==> src/rtl/cnt10_seq_ctrl.sv <==
// Sequencer for a chain of BCD decade counters:
// preset load, ripple-enable counting, stop on target.
module cnt10_seq_ctrl #(
  parameter int DIGITS = 4
) (
  input  logic                clk,
  input  logic                rst,
  input  logic                start,
  input  logic                stop,
  input  logic                dir,
  input  logic [4*DIGITS-1:0] preset,
  input  logic [4*DIGITS-1:0] target,
  input  logic [4*DIGITS-1:0] q_in,
  output logic [DIGITS-1:0]   cnt_en,
  output logic                cnt_load,
  output logic                cnt_updown,
  output logic [4*DIGITS-1:0] cnt_din,
  output logic                busy,
  output logic                done,
  output logic [1:0]          state
);

  typedef enum logic [1:0] {
    S_IDLE = 2'd0,
    S_LOAD = 2'd1,
    S_RUN  = 2'd2,
    S_DONE = 2'd3
  } state_t;

  state_t state_q, state_d;

  logic                dir_q, dir_d;
  logic [4*DIGITS-1:0] preset_q, preset_d;
  logic [4*DIGITS-1:0] target_q, target_d;

  logic                latch;
  logic                match;
  logic [DIGITS-1:0]   rip;

  function automatic logic [4*DIGITS-1:0] clamp(
    input logic [4*DIGITS-1:0] v
  );
    logic [4*DIGITS-1:0] r;
    r = v;
    for (int i = 0; i < DIGITS; i++) begin
      if (v[4*i+:4] > 4'd9) r[4*i+:4] = 4'd9;
    end
    return r;
  endfunction

  assign match = (q_in == target_q);
  assign state = state_q;

  // Ripple enables: a digit steps only when all lower digits roll over.
  always_comb begin
    logic carry;
    rip   = '0;
    carry = 1'b1;
    for (int i = 0; i < DIGITS; i++) begin
      rip[i] = carry;
      carry  = carry & (dir_q ? (q_in[4*i+:4] == 4'd0)
                              : (q_in[4*i+:4] == 4'd9));
    end
  end

  // Next-state, input latching and chain control outputs.
  always_comb begin
    state_d    = state_q;
    latch      = 1'b0;
    cnt_en     = '0;
    cnt_load   = 1'b0;
    cnt_updown = 1'b0;
    cnt_din    = '0;
    busy       = 1'b0;
    done       = 1'b0;
    unique case (state_q)
      S_IDLE: begin
        if (start && !stop) begin
          state_d = S_LOAD;
          latch   = 1'b1;
        end
      end
      S_LOAD: begin
        cnt_en     = '1;
        cnt_load   = 1'b1;
        cnt_updown = dir_q;
        cnt_din    = preset_q;
        busy       = 1'b1;
        state_d    = S_RUN;
      end
      S_RUN: begin
        cnt_updown = dir_q;
        cnt_din    = preset_q;
        busy       = 1'b1;
        if (stop) begin
          state_d = S_IDLE;
        end else if (match) begin
          state_d = S_DONE;
        end else begin
          cnt_en = rip;
        end
      end
      S_DONE: begin
        cnt_updown = dir_q;
        cnt_din    = preset_q;
        done       = 1'b1;
        if (stop) begin
          state_d = S_IDLE;
        end else if (start) begin
          state_d = S_LOAD;
          latch   = 1'b1;
        end
      end
      default: state_d = S_IDLE;
    endcase
  end

  // Operand capture on an accepted start; digits clamped to 9.
  always_comb begin
    dir_d    = dir_q;
    preset_d = preset_q;
    target_d = target_q;
    if (latch) begin
      dir_d    = dir;
      preset_d = clamp(preset);
      target_d = clamp(target);
    end
  end

  // State and latched operand registers.
  always_ff @(posedge clk or posedge rst) begin
    if (rst) begin
      state_q  <= S_IDLE;
      dir_q    <= 1'b0;
      preset_q <= '0;
      target_q <= '0;
    end else begin
      state_q  <= state_d;
      dir_q    <= dir_d;
      preset_q <= preset_d;
      target_q <= target_d;
    end
  end

endmodule
==> config.mk <==
export PLATFORM = asap7
export DESIGN_NAME = cnt10_seq_ctrl
export DESIGN_NICKNAME = d
export VERILOG_FILES = /design/src/rtl/cnt10_seq_ctrl.sv
export SDC_FILE = /design/constraint.sdc
export NUM_CORES = 1
export LEC_CHECK = 0
export ABC_CLOCK_PERIOD_IN_PS = 200
export BUFFER_PORTS_ARGS = -buffer_cell BUFx2_ASAP7_75t_R
export CAP_MARGIN = 40
export CORE_MARGIN = 1
export CORE_UTILIZATION = 30
export CORNER = BC
export DETAILED_ROUTE_END_ITERATION = 8
export PLACE_DENSITY_LB_ADDON = 0.2
export SYNTH_ARGS = -nofsm -noshare
export SYNTH_HDL_FRONTEND = slang
export SYNTH_SLANG_ARGS = --single-unit
export TNS_END_PERCENT = 50
==> constraint.sdc <==
# times in ps, capacitances in fF
create_clock -name clk -period 200 [get_ports clk]
set_input_delay 20 -clock clk [delete_from_list [all_inputs] [get_ports clk]]
set_output_delay 20 -clock clk [all_outputs]
set_load 0.5 [all_outputs]
==> flow_summary.ini, run 1 <==
[cells_and_area]
fillCellCount = 564
layout-drive-gt1-share_pct = 47.45
syn2layout_area_growth_pct = 40.50
seq_area_um2 = 13.27
mostFrequentLayoutCell = BUFx2
final_cell_mix = 109 x BUFx2, 35 x DFFASRHQNx1, 35 x TIEHIx1
nNetsFinal = 425
num_antenna_cells = 0
multi_input_area_um2 = 15.21

[route]
viasPerCell = 5.515
drt_first_pass_iters = 3
wl_per_cell_um = 1.526
via_count = 2465
drc_errors = 0
initialDrtViolationCount = 50
final_antenna_net_count = 0
drt-total-wl_um = 682

[setup_path]
cp-end-kind = primary output
worst-path-buf-inv = 1
path_class = flop to primary output
timing.rr.start = state[0]$_DFFE_PP0P_
arrival_ps = 225
crit_slowest_cell = DFFASRHQNx1
start_kind = flop
cp_top_family = simple AND/OR/NAND/NOR gates
reg2reg_depth = 7
rr_endpoint = preset_q[12]$_DFFE_PP0P_
regToRegSetupSlack_ps = 3
slowest_delay_ps = 48
crit_chain = XNOR2x2, OR4x1, OR5x1, OR3x2, AO32x1, BUFx3
cp_max_fo = 5
worstPathRequired_ps = 180

[die]
core_um2 = 100.9
boundaryPins = 79
die_area_um2 = 148.0
fp.dieW_um = 12.16
row_count = 37
start_util_pct = 30.73
fp.dieH_um = 12.16

[cts]
cts_tree = done
clock_latency_ps = 39
htree_num_levels = 2
clock_sinks = 35
root_buffer = BUFx2
cts_buffers = 5
clk_path_buf_depth = 2
clk_pin_slew_ps = 25

[sta]
max_freq_ghz = 4.087
hold_viol_final = 0
finalClockSkew_ps = 3.156
setup_viol = 4
period_share_pct = 122.3
grt_setup_unrepaired = yes
tightest_slew_ps = 86.95
setup_tns_ps = -168.4
slew-limit-headroom_pct = 72.83
fin_ws_ps = -44.67
drv_slew = 0
finalCriticalPeriod_ps = 244.7

[logic_synthesis]
synth_top_area_cell = DFFASRHQNx1
yosys_warnings = 1
ys_seq_area_share_pct = 42.80
syn_inst = 221
yosys_register_bits = 35
synth_area_um2 = 31.00
synth_area_leaders = DFFASRHQNx1 43%, OA21x2 9.5%, OR3x1 8.2%, XNOR2x2 6.7%, OAI21x1 6.0%
netlist-cell-type-count = 29
synth_top_area_share_pct = 42.80
synth_area_per_cell_um2 = 0.1403

[grt]
grt_overflow = 0
grt_pass1_vias = 2563
grt_use_total_pct = 5.996
grt_pass1_wl_mm = 1.134
grt_max_degree = 36

[placement]
port-buffer-count = 78
pre_cts_ws_ps = -1.164
place_congestion = 0.5311
dpl.hpwl_um = 526.5

[job]
cap_violations = 0

[pwr]
ir_worst_vdd_mv = 10.79
p_leak_uw = 0.02254
powerDensity_mw_per_mm2 = 34050

[worst_hold_path]
hold_path_class = primary input to asynchronous set/reset pin

[run_status]
status = complete, but fails checks
violations = negative setup slack
report_power, final:
part	switching, µW	internal (µW)	total [µW]
registers	118	446	564
logic	302	445	747
clock network	91.3	80.1	171
total	511	972	1480
kinds of logic (layout without fill, tap and decap cells):
logic type | count (synthesis) | in the layout | share of synthesized area (%)
flops | 35 | 35 | 42.80
xor+xnor | 17 | 17 | 8.984
compound gates | 52 | 52 | 18.11
buf+inv | 42 | 160 | 8.184
simple gates | 74 | 74 | 21.78
other cells | 1 | 35 | 0.1411
stage by stage:
step / cells / hold slack [ps] / util (%) / total power [µW] / cell area (µm²)
5_1_grt: 447 / 1.980 / 43.17 / 1551 / 43.55
3_5_place_dp: 410 / 33.06 / 40.21 / 1307 / 40.56
6_report: 447 / 0.5539 / 43.17 / 1483 / 43.55
3_3_place_gp: 410 / 32.96 / 40.21 / 1305 / 40.56
4_1_cts: 446 / 3.733 / 43.03 / 1492 / 43.40
2_1_floorplan: 255 / 14.58 / - / 1097 / 32.48
worst reg2reg max path: cells and delay by family (launching register included):
| kind | cells | stage delay (ps) |
|---|---|---|
| compound gates | 1 | 23 |
| buf+inv | 4 | 63 |
| flops | 1 | 58 |
| simple gates | 2 | 41 |
sequential cells by signal, summed over array words and instances, names as in the netlist:
| signal | cells |
|---|---|
| preset_q | 16 |
| target_q | 16 |
| state | 2 |
| dir_q | 1 |
metal layers:
layer	up-vias	track usage [%]	wire, µm
M7	-	0	0
M2	1298	12.37	260
M5	0	3.780	63
M6	0	0	0
M1	982	-	-
M3	125	11.34	309
M4	60	2.204	49
layout make-up:
class,count,area share [%]
tie,35,3.515
multi-input combinational,143,34.92
clock buffer,8,1.707
tap,74,4.955
timing repair buffer,120,21.09
sequential,35,30.47
inverter,32,3.348
cells in the mapped netlist (all sizes together):
library cell and instances:
XNOR2 16, INV 32, AND2 3, AOI21 1
AND3 1, OR5 2, OAI21 16, BUF 10
AO21 3, XOR2 1, TIEHI 1, NOR3 1
NOR2 19, OR3 31, AOI211 1, OA21 29
DFFASRHQN 35, NAND2 13, AND4 1, AO32 2
OR4 3
worst max-delay path by stage:
stage | cells past startpoint | startpoint | endpoint
final | 6 | target_q[9]$_DFFE_PP0P_ | cnt_en[1]
after CTS | 6 | target_q[9]$_DFFE_PP0P_ | cnt_en[1]
after detailed placement | 6 | target_q[9]$_DFFE_PP0P_ | cnt_en[1]
after global routing | 6 | target_q[9]$_DFFE_PP0P_ | cnt_en[1]
after floorplan | 5 | target_q[9]$_DFFE_PP0P_ | cnt_en[1]
after global placement | 6 | target_q[9]$_DFFE_PP0P_ | cnt_en[1]
timing repair:
item / in CTS / in global routing
endpoints found under the hold margin: 27 / 0
hold buffers: 28 / 0
setup endpoints to repair: 21 / 21
gates cloned: 0 / 0
gates resized for setup: 4 / 1
setup buffers: 0 / 1
pin swaps: 2 / 2
Power figures use the tool's default switching activity.
==> inputs of run 2 (changes only) <==
--- a/config.mk
+++ b/config.mk
@@ -11,8 +11,10 @@
 export CORE_MARGIN = 1
 export CORE_UTILIZATION = 30
 export CORNER = BC
+export CTS_CLUSTER_SIZE = 20
 export DETAILED_ROUTE_END_ITERATION = 8
 export PLACE_DENSITY_LB_ADDON = 0.2
+export SETUP_SLACK_MARGIN = 50.0
 export SYNTH_ARGS = -nofsm -noshare
 export SYNTH_HDL_FRONTEND = slang
 export SYNTH_SLANG_ARGS = --single-unit
==> run 2 against run 1 <==
Against the previous run: the run still ends with negative setup slack unresolved; count of clock-buffer cells in the layout decreased by 1; final cell count increased by 2.9%; worst hold slack improved by 1.5 ps; global-route usage increased by 0.28 points; via count increased by 2.1%; clock power increased by 2%; setup slack about the same; sequential share of layout area decreased by 2.5 points; first-iteration DRC count decreased by 46%; critical endpoint is now cnt_en[2]; largest power group unchanged.
==> flow_summary.ini, run 2 (same netlist as run 1, synthesis figures left out) <==
[run_status]
status = complete, but fails checks
violations = negative setup slack

[placement]
place_congestion = 0.5444
dp.cells = 410
dpl.hpwl_um = 537.7
port-buffer-count = 78

[setup_path]
arrival_ps = 225
regToRegSetupSlack_ps = 4
path_class = flop to primary output
rr_endpoint = dir_q$_DFFE_PP0P_
timing.rr.start = state[0]$_DFFE_PP0P_
worstPathRequired_ps = 180
reg2reg_depth = 6
cp-end-kind = primary output
start_kind = flop
cp_max_fo = 5

[cts]
clock_latency_ps = 38
clock_sinks = 35
cts_tree = done
root_buffer = BUFx2
cts_buffers = 5
htree_num_levels = 2
clk_path_buf_depth = 2
clk_pin_slew_ps = 26

[grt]
grt_overflow = 0
grt_max_degree = 36
grt_pass1_vias = 2525
grt_use_total_pct = 6.278
grt_pass1_wl_mm = 1.193

[die]
die_area_um2 = 148.0
fp.dieH_um = 12.16
row_count = 37
start_util_pct = 30.73
boundaryPins = 79
core_um2 = 100.9
fp.dieW_um = 12.16

[sta]
period_share_pct = 122.3
tightest_slew_ps = 85.61
finalClockSkew_ps = 3.427
max_freq_ghz = 4.087
drv_slew = 0
setup_tns_ps = -168.3
setup_viol = 4
finalCriticalPeriod_ps = 244.7
fin_ws_ps = -44.70
hold_viol_final = 0
slew-limit-headroom_pct = 73.25
grt_setup_unrepaired = yes

[cells_and_area]
num_antenna_cells = 0
mostFrequentLayoutCell = BUFx2
nNetsFinal = 438
final_cell_mix = 86 x BUFx2, 37 x BUFx3, 35 x DFFASRHQNx1, 35 x TIEHIx1
fillCellCount = 563
layout-drive-gt1-share_pct = 55.18
fin_util_pct = 47.02
instances_no_fill = 460
syn2layout_area_growth_pct = 53.01

[route]
drc_errors = 0
wl_per_cell_um = 1.609
drt_first_pass_iters = 2
viasPerCell = 5.472
final_antenna_net_count = 0
drt-total-wl_um = 740
via_count = 2517
initialDrtViolationCount = 27

[job]
cap_violations = 0

[pwr]
p_leak_uw = 0.02714
ir_worst_vdd_mv = 9.611
powerDensity_mw_per_mm2 = 36670

[worst_hold_path]
hold_path_class = primary input to asynchronous set/reset pin
==> run 2: layout make-up <==
| type | instances | area [µm²] | area share [%] |
|---|---|---|---|
| Inverter | 32 | 1.473 | 3.105 |
| Clock buffer | 7 | 0.7144 | 1.506 |
| Clock inverter | 1 | 0.08748 | 0.1844 |
| Sequential cell | 35 | 13.27 | 27.97 |
| Tie cell | 35 | 1.531 | 3.228 |
| Timing Repair Buffer | 133 | 11.75 | 24.78 |
| Tap cell | 74 | 2.158 | 4.550 |
| Multi-Input combinational cell | 143 | 16.45 | 34.68 |
==> run 2: worst max path at each step <==
stage                                  from         to  depth (start not counted)
floorplan           target_q[9]$_DFFE_PP0P_  cnt_en[1]                          5
global placement    target_q[9]$_DFFE_PP0P_  cnt_en[2]                          6
detailed placement  target_q[9]$_DFFE_PP0P_  cnt_en[2]                          6
CTS                 target_q[9]$_DFFE_PP0P_  cnt_en[2]                          6
global route        target_q[9]$_DFFE_PP0P_  cnt_en[1]                          6
finish              target_q[9]$_DFFE_PP0P_  cnt_en[2]                          6
==> run 2: metrics by stage <==
stage	hold slack (ps)	power, µW	area, µm²	worst slack [ps]
2_1_floorplan	14.58	1103	32.63	15.17
3_3_place_gp	33.77	1320	40.65	1.266
3_5_place_dp	33.49	1321	40.65	-1.792
4_1_cts	0.1231	1736	46.82	-47.35
5_1_grt	1.014	1809	47.43	-51.70
6_report	2.011	1739	47.43	-44.70
==> run 2: worst max-delay path, stage by stage (launching register included) <==
cell	delay [ps]
DFFASRHQNx1	48
XNOR2x2	27
OR4x1	22
OR5x1	26
OR3x2	29
AO32x1	22
BUFx3	13
==> run 2: repair_timing <==
action	CTS	global route
cloned	2	2
hold buffers	26	1
gates resized for setup	63	3
setup buffers	8	3
pin swaps	31	25
hold endpoints to repair	27	1
setup endpoints to repair	58	61
==> run 2: power breakdown <==
| group | switching, µW | total, µW | leakage, µW | internal, µW |
|---|---|---|---|---|
| Sequential | 138 | 585 | 0.00408 | 447 |
| Combinational | 378 | 980 | 0.0225 | 601 |
| Clock | 92.9 | 175 | 0.000587 | 81.8 |
==> run 2: metal layers <==
metal / track usage, % / wire length (µm)
M7: 0 / 0
M6: 0 / 0
M5: 3.224 / 54
M4: 1.801 / 48
M3: 12.43 / 354
M2: 13.42 / 282
==> inputs of run 3 (changes only) <==
--- a/config.mk
+++ b/config.mk
@@ -6,7 +6,7 @@
 export NUM_CORES = 1
 export LEC_CHECK = 0
 export ABC_CLOCK_PERIOD_IN_PS = 200
-export BUFFER_PORTS_ARGS = -buffer_cell BUFx2_ASAP7_75t_R
+export BUFFER_PORTS_ARGS = -buffer_cell BUFx4_ASAP7_75t_R
 export CAP_MARGIN = 40
 export CORE_MARGIN = 1
 export CORE_UTILIZATION = 30
@@ -14,7 +14,6 @@
 export CTS_CLUSTER_SIZE = 20
 export DETAILED_ROUTE_END_ITERATION = 8
 export PLACE_DENSITY_LB_ADDON = 0.2
-export SETUP_SLACK_MARGIN = 50.0
 export SYNTH_ARGS = -nofsm -noshare
 export SYNTH_HDL_FRONTEND = slang
 export SYNTH_SLANG_ARGS = --single-unit
==> run 3 against run 2 <==
Against the previous run: the flow still finishes with violations (negative setup slack); sequential power shrank 1%; setup slack got worse by 2.4 ps; clock power about the same; maximum frequency decreased by 0.99%; utilization decreased by 1.2 points; power is 3.0% lower; critical path type unchanged; largest power group unchanged; highest routed layer unchanged.
==> flow_summary.ini, run 3 (same netlist as run 1, synthesis figures left out) <==
[sta]
grt_setup_unrepaired = yes
whs_ps = 3.227
finalCriticalPeriod_ps = 247.1
max_freq_ghz = 4.046
slew-limit-headroom_pct = 74.10
period_share_pct = 123.6
finalClockSkew_ps = 3.580
tightest_slew_ps = 82.89
setup_viol = 21
setup_tns_ps = -211.6
drv_slew = 0
fin_ws_ps = -47.14
hold_viol_final = 0

[route]
m2_length_um = 269
initialDrtViolationCount = 23
m3_length_um = 306
via_count = 2401
m4_length_um = 42
drc_errors = 0
drt-total-wl_um = 671
final_antenna_net_count = 0
wl_per_cell_um = 1.535
drt_first_pass_iters = 2
viasPerCell = 5.494

[pwr]
power_frac_seq_pct = 34.4
powerDensity_mw_per_mm2 = 36470
power_uw = 1687
ir_worst_vdd_mv = 9.405
power_frac_comb_pct = 55.3
p_clk_share_pct = 10.3
power.internal_uw = 1127
p_leak_uw = 0.02585
p_sw_uw = 559.2
swShare_pct = 33.16

[worst_hold_path]
min_to = state[1]$_DFFE_PP0P_
hold-path-cell-count = 3
hp-start = start
hold_path_class = primary input to flop

[cts]
cts_tree = done
clock_sinks = 35
clk_path_buf_depth = 2
root_buffer = BUFx2
clk_pin_slew_ps = 25
htree_num_levels = 2
cts_buffers = 5
clock_latency_ps = 39

[cells_and_area]
seq_area_um2 = 13.27
nNetsFinal = 415
syn2layout_area_growth_pct = 49.20
fillCellCount = 549
mostFrequentLayoutCell = BUFx4
num_antenna_cells = 0
final_area_um2 = 46.25
multi_input_area_um2 = 15.56
final_cell_mix = 63 x BUFx4, 35 x DFFASRHQNx1, 35 x TIEHIx1
instances_no_fill = 437
layout-drive-gt1-share_pct = 47.66

[run_status]
status = complete, but fails checks
violations = negative setup slack

[die]
row_count = 37
fp.dieH_um = 12.16
fp.dieW_um = 12.16
die_area_um2 = 148.0
start_util_pct = 30.73
boundaryPins = 79
core_um2 = 100.9

[setup_path]
timing.rr.start = state[1]$_DFFE_PP0P_
start_kind = flop
worstPathRequired_ps = 180
arrival_ps = 227
rr_endpoint = preset_q[13]$_DFFE_PP0P_
reg2reg_depth = 6
startpoint = target_q[9]$_DFFE_PP0P_
path_class = flop to primary output
regToRegSetupSlack_ps = -3
cp-end-kind = primary output
cp_max_fo = 5

[placement]
placed_cell_area_um2 = 43.22
port-buffer-count = 78
dpl.hpwl_um = 535.2
place_congestion = 0.5229
dp.cells = 413

[grt]
grt_overflow = 0
grt_pass1_vias = 2455
grt_pass1_wl_mm = 1.110
grt_use_total_pct = 5.852
grt_max_degree = 36

[job]
cap_violations = 0
-- run 3: changes by cell type in the layout (fill, tap and decap cells not counted), moves of 9 or more --
cell,previous run,this run
BUFx2,86,15
BUFx4,1,63
BUFx3,37,16
BUFx4f,0,9
NOR2x1,4,13
NOR2x2,15,6
-- run 3: critical path, cell delays in order (launching register included) --
cell         delay [ps]
DFFASRHQNx1          47
XNOR2x2              27
OR4x1                22
OR5x1                26
OR3x2                29
AO32x1               24
BUFx4f               13
-- run 3: area by class of cell --
cell class              instances  area share [%]
repair buffers                110           24.81
clock inverters                 1          0.1892
inverters                      32           3.153
flip-flops and latches         35           28.69
multi-input cells             143           33.64
well taps                      74           4.666
tie cells                      35           3.310
clock buffers                   7           1.545
-- run 3: per-stage QoR --
| stage | util, % | setup WS [ps] |
|---|---|---|
| after floorplan | - | 14.88 |
| after global placement | 42.84 | -3.735 |
| after detailed placement | 42.84 | -5.393 |
| after CTS | 44.60 | -50.51 |
| after global routing | 45.84 | -54.02 |
| final | 45.84 | -47.14 |
-- run 3: layer usage --
metal	GRT usage [%]	vias to the layer above	share of wire, %
M1	-	963	-
M2	12.77	1269	40
M3	11.16	116	46
M4	1.881	53	6.3
M5	3.085	0	7.7
M6	0	0	0
M7	0	-	0
-- run 3: how the worst max path moves through the flow --
stage                end  slack [ps]  cells after the start
2_1_floorplan  cnt_en[1]          15                      5
3_5_place_dp   cnt_en[2]          -5                      6
6_report       cnt_en[2]         -47                      6
4_1_cts        cnt_en[1]         -51                      6
5_1_grt        cnt_en[1]         -54                      6
3_3_place_gp   cnt_en[1]          -4                      6
-- run 3: what timing repair did --
item | 4_1_cts | 5_1_grt
endpoints found under the hold margin | 21 | 0
pin swaps | 2 | 5
hold buffers | 10 | 0
setup buffers | 0 | 6
setup endpoints to repair | 18 | 20
gates resized for setup | 12 | 19
-- run 3: power groups by stage --
stage	registers, µW	logic (µW)	clock network [µW]
6_report	579	933	174
5_1_grt	591	980	186
4_1_cts	575	850	178
3_5_place_dp	583	827	0
3_3_place_gp	582	826	0
2_1_floorplan	563	534	0
